**src/rtl/display_scan_scheduler.sv**
```systemverilog
// display_scan_scheduler: 4-digit multiplexed 7-segment scanner with blanking gaps and frame-synchronous value update.
module display_scan_scheduler #(
  parameter int CLK_DIV = 100000,
  parameter int BLANK_CYCLES = 1000,
  parameter int CNT_W = 17
) (
  input  logic        clk,
  input  logic        rst,
  input  logic [15:0] data_in,
  input  logic        data_valid,
  output logic        data_ready,
  input  logic [3:0]  digit_en,
  output logic [6:0]  seg,
  output logic [3:0]  an,
  output logic        frame_done
);
  typedef enum logic {SHOW, BLANK} state_t;
  localparam logic [CNT_W-1:0] SHOW_LAST = CNT_W'(CLK_DIV - 1);
  localparam logic [CNT_W-1:0] BLANK_LAST = CNT_W'(BLANK_CYCLES - 1);
  state_t state, state_n;
  logic [1:0] digit, digit_n;
  logic [CNT_W-1:0] cnt, cnt_n;
  logic [15:0] active, pending;
  logic flag, show_end, blank_end, xfer, lit;
  logic [3:0] nib;
  logic [6:0] dec;
  always_comb begin
    show_end = state == SHOW && cnt == SHOW_LAST;
    blank_end = state == BLANK && cnt == BLANK_LAST;
    state_n = state;
    cnt_n = cnt + 1'b1;
    digit_n = digit;
    if (show_end) begin
      cnt_n = '0;
      if (BLANK_CYCLES > 0) state_n = BLANK;
      else digit_n = digit + 1'b1;
    end
    if (blank_end) begin
      cnt_n = '0;
      state_n = SHOW;
      digit_n = digit + 1'b1;
    end
    frame_done = digit == 2'd3 && (BLANK_CYCLES > 0 ? blank_end : show_end);
    data_ready = !flag;
    xfer = data_valid && !flag;
    nib = active[{digit, 2'b00} +: 4];
    lit = state == SHOW && digit_en[digit];
  end
  always_comb begin
    case (nib)
      4'h0: dec = 7'h40;
      4'h1: dec = 7'h79;
      4'h2: dec = 7'h24;
      4'h3: dec = 7'h30;
      4'h4: dec = 7'h19;
      4'h5: dec = 7'h12;
      4'h6: dec = 7'h02;
      4'h7: dec = 7'h78;
      4'h8: dec = 7'h00;
      4'h9: dec = 7'h10;
      4'hA: dec = 7'h08;
      4'hB: dec = 7'h03;
      4'hC: dec = 7'h46;
      4'hD: dec = 7'h21;
      4'hE: dec = 7'h06;
      default: dec = 7'h0E;
    endcase
  end
  // A word accepted on the boundary cycle lands in pending and waits a full frame.
  always_ff @(posedge clk or posedge rst) begin
    if (rst) begin
      state <= SHOW;
      digit <= '0;
      cnt <= '0;
      active <= '0;
      pending <= '0;
      flag <= 1'b0;
      seg <= 7'h7F;
      an <= 4'hF;
    end else begin
      state <= state_n;
      digit <= digit_n;
      cnt <= cnt_n;
      seg <= lit ? dec : 7'h7F;
      an <= lit ? ~(4'b0001 << digit) : 4'hF;
      if (xfer) begin
        pending <= data_in;
        flag <= 1'b1;
      end else if (frame_done) flag <= 1'b0;
      if (frame_done && flag) active <= pending;
    end
  end
endmodule

```
**config.mk**
```make
export PLATFORM = asap7
export DESIGN_NAME = display_scan_scheduler
export DESIGN_NICKNAME = d
export VERILOG_FILES = /design/src/rtl/display_scan_scheduler.sv
export SDC_FILE = /design/constraint.sdc
export NUM_CORES = 1
export LEC_CHECK = 0
export ABC_CLOCK_PERIOD_IN_PS = 357
export BUFFER_PORTS_ARGS = -buffer_cell BUFx4_ASAP7_75t_R
export CORE_AREA = 1 1 9.9 10.1
export CORNER = TC
export CTS_BUF_LIST = BUFx2_ASAP7_75t_R BUFx4_ASAP7_75t_R BUFx8_ASAP7_75t_R
export DETAILED_ROUTE_END_ITERATION = 8
export DIE_AREA = 0 0 10.9 11.1
export PLACE_DENSITY = 0.82
export SETUP_SLACK_MARGIN = 10.0
export SYNTH_ARGS = -nofsm -noshare
export SYNTH_HDL_FRONTEND = slang
export SYNTH_SLANG_ARGS = --single-unit
```
**constraint.sdc**
```tcl
# times in ps, capacitances in fF
create_clock -name clk -period 357 [get_ports clk]
set_input_delay 71.4 -clock clk [delete_from_list [all_inputs] [get_ports clk]]
set_output_delay 71.4 -clock clk [all_outputs]
set_load 2 [all_outputs]
```
### Word-level counts from Yosys, hierarchy flattened

Memory sizes are Yosys's and may differ from the RTL's.
Index checks and enable logic that the tools add are counted.

* bits of input ports: 23
* ROM bits: 112
* flip-flop bits (word level): 64
* memories: 1
* output and inout bits: 13

Memories
* (no name shown): words 16, bits a word 7, rd ports 1, clocked after memory_dff 0, wr ports 0, line 50 `case (nib)`

* muxes and demuxes: 10
* reduce and logical (&&, ||, !) cells: 9
* magnitude comparators: 1
* bitwise logic cells: 2
* shift-type cells: 2
* equal/unequal tests: 3
* $add $sub $neg: 2

Operators by type and width (count)
* 2-to-1 mux 17 bit: 2
* adder 17 x 1 -> 17 bit, second input constant: 1
* == test 17 x 10 -> 1 bit, second input constant: 1
* == test 17 bit, second input constant: 1
* variable part select 16 x 5 -> 4 bit: 1
* 2-to-1 mux 7 bit: 1
* logical AND 1 bit: 6
* 2-to-1 mux 1 bit: 5
* 2-to-1 mux 4 bit: 1
* NOT 4 bit: 1
* nonzero test 2 bit: 2
* << shifter 1 x 2 -> 4 bit, first input constant: 1
* less-than comparator 2 x 3 -> 1 bit, second input constant: 1
* adder 2 x 1 -> 2 bit, second input constant: 1
* binary-select mux 1 bit (select 2 bit): 1
* == test 2 bit, second input constant: 1
* logical NOT 1 bit: 1
* NOT 1 bit: 1

### Longest topological paths before layout

Gate-level depths: netlist of run 1.

* word-level depth: 5
* depth in mapped cells: 7
* gate-level depth less buffers: 5

### Worst setup path after synthesis of run 1

OpenSTA, ideal clock, no wires.

* path type: register to register
* start point: register cnt[5]
* end point: register active[1]
* clock period less this slack: 306.7 ps
* cell stages (with the launch flop): 7
* setup time: 24.0 ps
* data required time: 333.0 ps
* path buffers: 1
* path slack: 50.3 ps
* data arrival time: 282.8 ps
* cell sequence: DFFASRHQNx1 -> OR2x2 -> OR5x1 -> OR5x2 -> BUFx6f -> AND2x4 -> AOI21x1

* word-level cells in the longest chain between the ends: 4

RTL lines
* start: declaration: line 22 `logic [CNT_W-1:0] cnt, cnt_n;`
* start signal: assignment: line 83 `cnt <= cnt_n;`
* == test 17 x 10 -> 1 bit: line 29 `blank_end = state == BLANK && cnt == BLANK_LAST;`
* logical AND 1 bit: line 29
* logical AND 1 bit: line 43 `frame_done = digit == 2'd3 && (BLANK_CYCLES > 0 ? blank_end : show_end);`
* logical AND 1 bit: line 90 `if (frame_done && flag) active <= pending;`
* end signal: assignment: line 90
* end: declaration: line 23 `logic [15:0] active, pending;`

No other way between the ends.
A chain may end at the register's enable or synchronous reset.

### Final worst setup path of run 1

* start point: register cnt[15]
* end point: output frame_done

* word-level cells in the longest chain between the ends: 3

RTL lines
* == test 17 x 10 -> 1 bit: line 29
* logical AND 1 bit: line 29
* logical AND 1 bit: line 43
* end: declaration: line 15 `output logic frame_done`

No other way between the ends.

==> results of run 1 <==
-- critical path, stage by stage, from the launching register on --
cell         delay, ps
DFFASRHQNx1         77
NAND2x1             13
OR5x1               52
NOR2x1              18
AND3x1              29
BUFx4f              20
-- power groups by stage --
stage | combinational, uW | clock [uW] | sequential, uW
final | 33.9 | 124 | 161
after global routing | 36.0 | 133 | 161
after CTS | 33.9 | 125 | 161
after detailed placement | 33.8 | 0 | 166
after global placement | 33.2 | 0 | 166
after floorplan | 22.8 | 0 | 165
-- final timing paths --
path                             startpoint          end  slack, ps  cells after the start
worst max-delay path                cnt[15]   frame_done         12                      5
worst min-delay path            data_in[11]  pending[11]         29                      2
worst max register to register       cnt[3]      cnt[16]         21                      6
worst min register to register   pending[5]    active[5]         55                      1
max in group asynchronous               rst   pending[5]        223                      3
min in group asynchronous               rst  pending[13]         35                      2
-- through the flow --
step | util | setup WS [ps] | area [sq um]
5_1_grt | 0.732 | -0.430 | 57.7
2_1_floorplan | - | 23.2 | 49.4
6_report | 0.732 | 12.3 | 57.7
3_5_place_dp | 0.693 | 31.9 | 54.7
4_1_cts | 0.728 | 6.26 | 57.5
3_3_place_gp | 0.693 | 34.4 | 54.7
-- final cells by class --
class	instances	area, sq um	share of cell area
Multi-Input combinational cell	186	20.1	0.348
Sequential cell	64	24.3	0.420
Tie cell	64	2.80	0.0485
Clock inverter	6	0.714	0.0124
Timing Repair Buffer	60	5.83	0.101
Inverter	29	1.28	0.0222
Clock buffer	10	0.831	0.0144
Tap cell	66	1.92	0.0333
-- metal layers --
layer / routed length, um / vias to the layer above / track usage
M7: 0 / - / 0
M6: 0 / 0 / 0
M5: 16 / 0 / 0.0289
M4: 66 / 17 / 0.0269
M3: 368 / 175 / 0.160
M2: 272 / 1633 / 0.171
M1: - / 1163 / -
-- kinds of logic (layout without fill, tap and decap cells) --
| group | after synthesis | count (layout) |
|---|---|---|
| adders and majority gates | 1 | 1 |
| and+or+nand+nor | 115 | 115 |
| AOI/OAI and AO/OA | 60 | 60 |
| xor gates and xnor gates | 10 | 10 |
| DFF | 64 | 64 |
| other | 1 | 64 |
| buffers and inverters | 40 | 105 |
-- sequential cells by signal, indices dropped and copies added, names as in the netlist --
name and flops:
cnt 17, active 16, pending 16, seg 7, an 4, digit 2
flag 1, state 1
-- what timing repair did --
action,CTS,global route
setup endpoints to repair,1,1
setup buffers,14,3
endpoints found under the hold margin,0,0
pin swaps,6,2
gates resized for setup,2,0
-- cells in the final DEF, fill, tap and decap left out --
| cell | n |
|---|---|
| AOI21x1 | 17 |
| AND2x4 | 10 |
| BUFx8 | 1 |
| INVx1 | 28 |
| AOI211x1 | 2 |
| AND2x2 | 14 |
| OR3x2 | 1 |
| BUFx4 | 34 |
| OR2x2 | 9 |
| BUFx4f | 1 |
| NOR2x1 | 5 |
| OAI21x1 | 4 |
| AND3x1 | 13 |
| XNOR2x1 | 1 |
| AO211x2 | 3 |
| OR5x2 | 1 |
| AO21x1 | 3 |
| AND4x1 | 7 |
| INVx3 | 1 |
| OR3x1 | 10 |
| NAND3x1 | 1 |
| OR4x1 | 6 |
| INVx2 | 2 |
| NAND2x1 | 33 |
| CKINVDCx5p33 | 1 |
| MAJx2 | 1 |
| TIEHIx1 | 64 |
| INVx4 | 3 |
| AO221x1 | 2 |
| XOR2x2 | 7 |
| XNOR2x2 | 2 |
| BUFx3 | 24 |
| BUFx2 | 9 |
| OA21x2 | 17 |
| NOR2x2 | 1 |
| OR5x1 | 4 |
| DFFASRHQNx1 | 64 |
| BUFx6f | 1 |
| OA211x2 | 12 |
==> results.cfg, run 1 <==
[outcome]
status = complete, no violations

[sta]
fin_crit_ps = 345
finClkSkew_ps = 7.09
tightest_slew_ps = 146
fin_crit_sh = 0.965
finalSetupViolCount = 0
max_freq_ghz = 2.90
setup_tns_ps = 0
slew-limit-headroom = 0.545
rsz0062_at_grt = true
drv_slew = 0
finalHoldViolCount = 0
hold_ws_ps = 29.4

[worst_setup_path]
cp_max_fo = 4
end_kind = output pin
path_class = reg2out
crit_arrival_ps = 273
critPathLaunchType = register
worstPathRequired_ps = 286

[floorplan]
initial_core_util = 0.592
die-area_sq_um = 121
core.rowCount = 33
io_pins = 36
chipWidth_um = 10.9
die-height_um = 11.1
core_area_sq_um = 78.9

[logic_synthesis]
yosys_warnings = 1
synthTopCellsByArea = DFFASRHQNx1 52%, NAND2x1 6.2%, AOI21x1 4.2%, OA21x2 3.7%, AND2x4 3.1%
ys_seq_elements = 64
netlist_instances = 291
synthesis.area_sq_um = 46.7
synthFlopType = DFFASRHQNx1
ys_seq_area_frac = 0.520
synth_adder_area_share = 0.00281
synth-async-reset-ratio = 1.00
synth_top_area_frac = 0.520
synth_comb_area_leader = simple AND/OR/NAND/NOR gates
avgSynthCellArea_sq_um = 0.160
yosysUniqueCellTypes = 31
yosysMostFrequentCell = DFFASRHQNx1
synth_compound_area_frac = 0.154
yosys.area_share.simple = 0.238
yosysTopAreaCell = DFFASRHQNx1
synth.top_cells.by_count = 64 x DFFASRHQNx1, 33 x NAND2x1, 29 x INVx1
yosys.area_share.xor_xnor = 0.0347

[layout]
fillers = 387
area_growth_pct = 23.6
num-nets-final = 437
final_cell_count_no_fill = 485
drive_gt1_frac = 0.370
n_antenna_cell = 0

[placed_design]
dp_cells = 452
dpl.hpwl_um = 531
port_buffers = 35
gp_congestion = 0.560

[pwr]
p_sw_frac = 0.328
total_leakage_power_uw = 0.0476
seqPwrFrac = 0.504
power.density_nw_per_um2 = 5530
p_int_uw = 214
power_uw = 319
comb_power_share = 0.106
peakVddDrop_mv = 1.70
p_clk_frac = 0.389
switching_power_uw = 105

[detailed_routing]
vias = 2988
ant_nets = 0
drt-pass1-iter-count = 4
drc_errors = 0
routedWlPerCell_um = 1.49
finalWirelength_um = 724
drt-initial-drc-count = 47
viasPerCell = 6.16

[cts]
root_buffer = BUFx2
cts_hold_buf = 0
path_clk_slew_ps = 36
numCtsBuffers = 9
clk_path_buf_depth = 2
clk-insertion-delay-late_ps = 64
cts_htree_levels = 3
cts_tree = built
cts_num_sinks = 64

[global_routing]
grt_usage = 0.0790
grt_pass1_vias = 2774
grt_pass1_wl_um = 1250
grt_max_degree = 38
gr-total-overflow = 0

[hold_path]
hold_class = in2reg

[job]
cap_violations = 0
Note: power is estimated with default switching activity, not from simulation.
==> inputs of run 2 (changes only) <==
ABC_CLOCK_PERIOD_IN_PS = 330   (was 357)
clock period = 330 ps   (was 357 ps; I/O delays follow)
==> run 2 against run 1 <==
The flow now finishes with violations (negative setup slack). Sequential share of layout area increased by 0.37 points. Register-to-register slack got worse by 2 ps. Clock skew decreased by 0.80 ps. Combinational power increased by 8.6%. Worst setup slack got worse by 23 ps. Final area decreased by 0.88%. Power increased by 2.3%. Cell count decreased by 0.41%. First-iteration DRC count increased by 60%. Clock power decreased by 7%.
==> results.cfg, run 2 (same netlist as run 1, synthesis figures left out) <==
[worst_setup_path]
crit_arrival_ps = 274
cp_max_fo = 4
path_class = reg2out
critPathLaunchType = register
end_kind = output pin
path_cells = OR2x2 > OR5x1 > NOR2x1 > AND3x1 > BUFx4f
ff2ff_setup_slack_ps = 19
timing.rr.end = cnt[16]
r2r_cells = 6
worstPathRequired_ps = 264
reg2reg_from = cnt[3]
crit_path_top_delay_cell = DFFASRHQNx1
worst_path_largest_cell_delay_ps = 65

[placed_design]
port_buffers = 35
gp_congestion = 0.552
dpl_worst_slack_ps = 19.9
placed_area_sq_um = 55.0
dpl.hpwl_um = 532
dp_cells = 455

[sta]
setup_tns_ps = -10.4
rsz0062_at_grt = true
tightest_slew_ps = 99.6
finalHoldViolCount = 0
slew-limit-headroom = 0.689
drv_slew = 0
setup_slack_ps = -10.4
finClkSkew_ps = 6.29
finalSetupViolCount = 1
fin_crit_sh = 1.03
max_freq_ghz = 2.94
fin_crit_ps = 340

[layout]
fillers = 401
final_cell_mix = 64 x DFFASRHQNx1, 64 x TIEHIx1, 34 x BUFx4
multi_input_area_sq_um = 20.1
reg_top3 = cnt: 17 flops, active: 16 flops, pending: 16 flops
largest_register_ff_count = 17
num-nets-final = 436
regMostFlops = cnt
regArea_sq_um = 24.3
area_growth_pct = 22.5
drive_gt1_frac = 0.367
design_area_sq_um = 57.2
final_cell_count_no_fill = 483
n_antenna_cell = 0

[detailed_routing]
vias = 2991
routedWlPerCell_um = 1.50
viasPerCell = 6.19
ant_nets = 0
drt-pass1-iter-count = 3
finalWirelength_um = 726
drc_errors = 0
drt-initial-drc-count = 75

[floorplan]
die-height_um = 11.1
io_pins = 36
core.rowCount = 33
die-area_sq_um = 121
core_area_sq_um = 78.9
initial_core_util = 0.592
chipWidth_um = 10.9

[global_routing]
grtUsagem2 = 0.184
grtUsagem4 = 0.0240
gr-total-overflow = 0
m3_usage = 0.154
grt_pass1_vias = 2746
grt_usage = 0.0791
grt_pass1_wl_um = 1260
grt_max_degree = 28
top_usage_layer = M2

[job]
cap_violations = 0

[cts]
cts_htree_levels = 3
cts_tree = built
clk_path_buf_depth = 2
numCtsBuffers = 9
root_buffer = BUFx2
clk-insertion-delay-late_ps = 62
path_clk_slew_ps = 32
cts_num_sinks = 64
cts_hold_buf = 0

[outcome]
violations = negative setup slack
status = finished, violations left

[pwr]
power.density_nw_per_um2 = 5710
power_uw = 326
peakVddDrop_mv = 2.13
total_leakage_power_uw = 0.0470

[hold_path]
hold_class = in2async
## run 2: cell count changes in the layout (fill, tap and decap cells not counted), sizes merged
| cell | delta |
|---|---|
| CKINVDC | -1 |
| INV | -1 |
## run 2: what timing repair did
action	in CTS	in global routing
resized for setup	2	0
pin swaps	5	1
endpoints found under the setup margin	1	1
setup buffers	10	3
## run 2: how the worst max path moves through the flow
stage	startpoint	to	slack [ps]	cells past startpoint
detailed placement	cnt[5]	active[9]	20	5
finish	cnt[6]	frame_done	-10	5
global placement	cnt[6]	active[11]	22	5
global route	cnt[6]	frame_done	-22	5
floorplan	cnt[5]	active[1]	23	6
CTS	cnt[8]	frame_done	-16	5
## run 2: layout make-up
class                           instances  share of cell area
Clock buffer                           11              0.0140
Clock inverter                          4             0.00459
Timing Repair Buffer                   59               0.101
Multi-Input combinational cell        186               0.351
Inverter                               29              0.0224
Tie cell                               64              0.0489
Sequential cell                        64               0.424
Tap cell                               66              0.0336
## run 2: critical path, delay by kind of cell (launching register included)
family,cells,cell delay (ps)
buffers and inverters,1,20
and+or+nand+nor,4,127
DFF,1,65
## run 2: metrics by stage
stage / hold slack, ps / util
4_1_cts: 26.4 / 0.722
5_1_grt: 22.1 / 0.725
6_report: 27.4 / 0.725
3_3_place_gp: 57.1 / 0.697
3_5_place_dp: 57.7 / 0.697
2_1_floorplan: 55.2 / -
## run 2: per-layer routing
| metal | vias to the layer above | routed length [um] |
|---|---|---|
| M1 | 1160 | - |
| M2 | 1663 | 286 |
| M3 | 152 | 360 |
| M4 | 16 | 61 |
| M5 | 0 | 17 |
| M6 | 0 | 0 |
| M7 | - | 0 |
## run 2: power breakdown
part	leakage, uW	switching [uW]	internal [uW]
Clock	0.00101	78.6	36.8
Combinational	0.0354	17.3	19.5
Sequential	0.0106	7.08	167
Total	0.0470	103	223
==> inputs of run 3 (changes only) <==
ABC_AREA = 1   (was unset)
CORE_AREA = 1 1 11.4 11.6   (was 1 1 9.9 10.1)
DIE_AREA = 0 0 12.4 12.6   (was 0 0 10.9 11.1)
PLACE_DENSITY = 0.74   (was 0.82)
==> run 3 against run 2 <==
The flow now finishes without violations. Core utilization down 8.9 points. Register-to-register slack better by 11 ps. Sequential power increased by 18%. First-iteration DRC count down 27%. Combinational power rose by 120%. Maximum frequency increased by 4.0%.
==> results.cfg, run 3 <==
[outcome]
status = complete, no violations

[cts]
cts_num_sinks = 64
numCtsBuffers = 9
clk-insertion-delay-late_ps = 62
clk_path_buf_depth = 2
cts_hold_buf = 0
root_buffer = BUFx2
path_clk_slew_ps = 33
cts_tree = built
cts_htree_levels = 3

[detailed_routing]
drt-pass1-iter-count = 4
routedWlPerCell_um = 1.41
drt-initial-drc-count = 55
ant_nets = 0
vias = 3494
finalWirelength_um = 854
viasPerCell = 5.76
drc_errors = 0

[logic_synthesis]
synthFlopType = DFFASRHQNx1
avgSynthCellArea_sq_um = 0.142
ys_seq_elements = 64
synth_comb_area_leader = simple AND/OR/NAND/NOR gates
yosys_warnings = 1
yosys.area_share.simple = 0.313
yosysMostFrequentCell = INVx1
synthesis.area_sq_um = 57.0
ys_seq_area_frac = 0.426
synthTopCellsByArea = DFFASRHQNx1 43%, NAND2x1 6.6%, NOR2x1 6.6%, NAND3x1 5.9%, INVx1 5.5%
yosysTopAreaCell = DFFASRHQNx1
synth_top_area_frac = 0.426
yosysUniqueCellTypes = 34
yosys.area_share.xor_xnor = 0.0253
synth.top_cells.by_count = 71 x INVx1, 64 x DFFASRHQNx1, 43 x NAND2x1, 43 x NOR2x1, 26 x OAI21x1
synth-async-reset-ratio = 1.00
synth_compound_area_frac = 0.142
netlist_instances = 402
synth_adder_area_share = 0

[sta]
setup_tns_ps = 0
fin_crit_sh = 0.992
drv_slew = 0
setup_slack_ps = 2.79
finClkSkew_ps = 6.47
max_freq_ghz = 3.06
finalSetupViolCount = 0
slew-limit-headroom = 0.561
finalHoldViolCount = 0
tightest_slew_ps = 141
hold_ws_ps = 24.8
fin_crit_ps = 327
rsz0062_at_grt = true

[placed_design]
dpl.hpwl_um = 648
gp_congestion = 0.565
dpl_worst_slack_ps = 34.5
placed_area_sq_um = 64.7
dp_cells = 572
port_buffers = 35

[layout]
reg_top3 = cnt: 17 flops, active: 16 flops, pending: 16 flops
n_antenna_cell = 0
area_growth_pct = 18.8
regMostFlops = cnt
final_cell_mix = 69 x INVx1, 64 x DFFASRHQNx1, 64 x TIEHIx1
drive_gt1_frac = 0.250
regArea_sq_um = 24.3
multi_input_area_sq_um = 27.4
layout_commonest_cell = INVx1
largest_register_ff_count = 17
final_cell_count_no_fill = 607
num-nets-final = 551
fillers = 581
design_area_sq_um = 67.7

[floorplan]
core_area_sq_um = 106
die-height_um = 12.6
core.rowCount = 38
initial_core_util = 0.536
io_pins = 36
die-area_sq_um = 156
chipWidth_um = 12.4

[global_routing]
grt_pass1_vias = 3298
grt_max_degree = 47
grt_pass1_wl_um = 1500
gr-total-overflow = 0
grt_usage = 0.0724

[worst_setup_path]
end_kind = output pin
crit_family = simple AND/OR/NAND/NOR gates
cp_max_fo = 2
worstSetupPathDepth = 5
path_cells = INVx3 > AND4x1 > AND3x1 > AND4x1 > BUFx4f
path_class = reg2out
critPathBufInv = 2
crit_start = cnt[5]
critPathLaunchType = register
reg2reg_from = digit[0]
cpMostUsedCell = AND4x1
r2r_cells = 9
crit_arrival_ps = 261
crit_path_top_delay_cell = DFFASRHQNx1
worst_path_largest_cell_delay_ps = 76
worstPathRequired_ps = 264
ff2ff_setup_slack_ps = 30

[pwr]
peakVddDrop_mv = 2.38
total_leakage_power_uw = 0.0537
power.density_nw_per_um2 = 5980

[hold_path]
hold_path_startpoint = data_in[1]
hold_class = in2reg
hold_depth = 2

[job]
cap_violations = 0
## run 3: changes by cell type in the layout (fill, tap and decap cells not counted), moves of 5 or more
| cell | delta |
|---|---|
| NOR2x2 | +5 |
| INVx1 | +41 |
| AO21x1 | +18 |
| OAI21x1 | +22 |
| AND2x4 | -7 |
| OR2x2 | -9 |
| OR4x1 | -6 |
| NAND2x1 | +10 |
| NOR2x1 | +38 |
| NAND3x1 | +20 |
| OA21x2 | -14 |
| NAND2x2 | +13 |
| OA211x2 | -12 |
| OR3x1 | -6 |
## run 3: cells by family after synthesis
logic type,after synthesis
other,1
buffers and inverters,88
AOI/OAI and AO/OA,74
DFF,64
and+or+nand+nor,166
xor gates and xnor gates,9
## run 3: cell type report
type,instances,area share
clock inverter,4,0.00388
timing repair buffer,63,0.0917
tie,64,0.0413
inverter,77,0.0545
tap,76,0.0327
clock buffer,10,0.0123
multi-input combinational,249,0.405
sequential,64,0.358
## run 3: timing repair
item,CTS,global route
setup endpoints to repair,1,1
pin swaps,4,0
setup buffers,17,4
resized for setup,3,0
## run 3: metrics by stage
step,utilization,power (uW)
floorplan,-,276
global placement,0.608,291
detailed placement,0.608,291
CTS,0.633,409
global route,0.637,422
finish,0.637,405
## run 3: final timing paths
| check | endpoint |
|---|---|
| hold reg to reg | active[14] |
| max in group asynchronous | active[0] |
| min in group asynchronous | cnt[15] |
| hold / removal | pending[1] |
| setup / recovery | frame_done |
| setup reg to reg | seg[6] |
## run 3: metal layers
layer  track usage  wire, um  vias up
M1               -         -     1440
M2           0.174       343     1897
M3           0.137       413      136
M4          0.0277        77       21
M5          0.0191        20        0
M6               0         0        0
M7               0         0        -
## run 3: power breakdown
group	internal, uW	switching (uW)
clock network	41.3	78.1
registers	190	15.9
logic	36.4	43.8
total	267	138
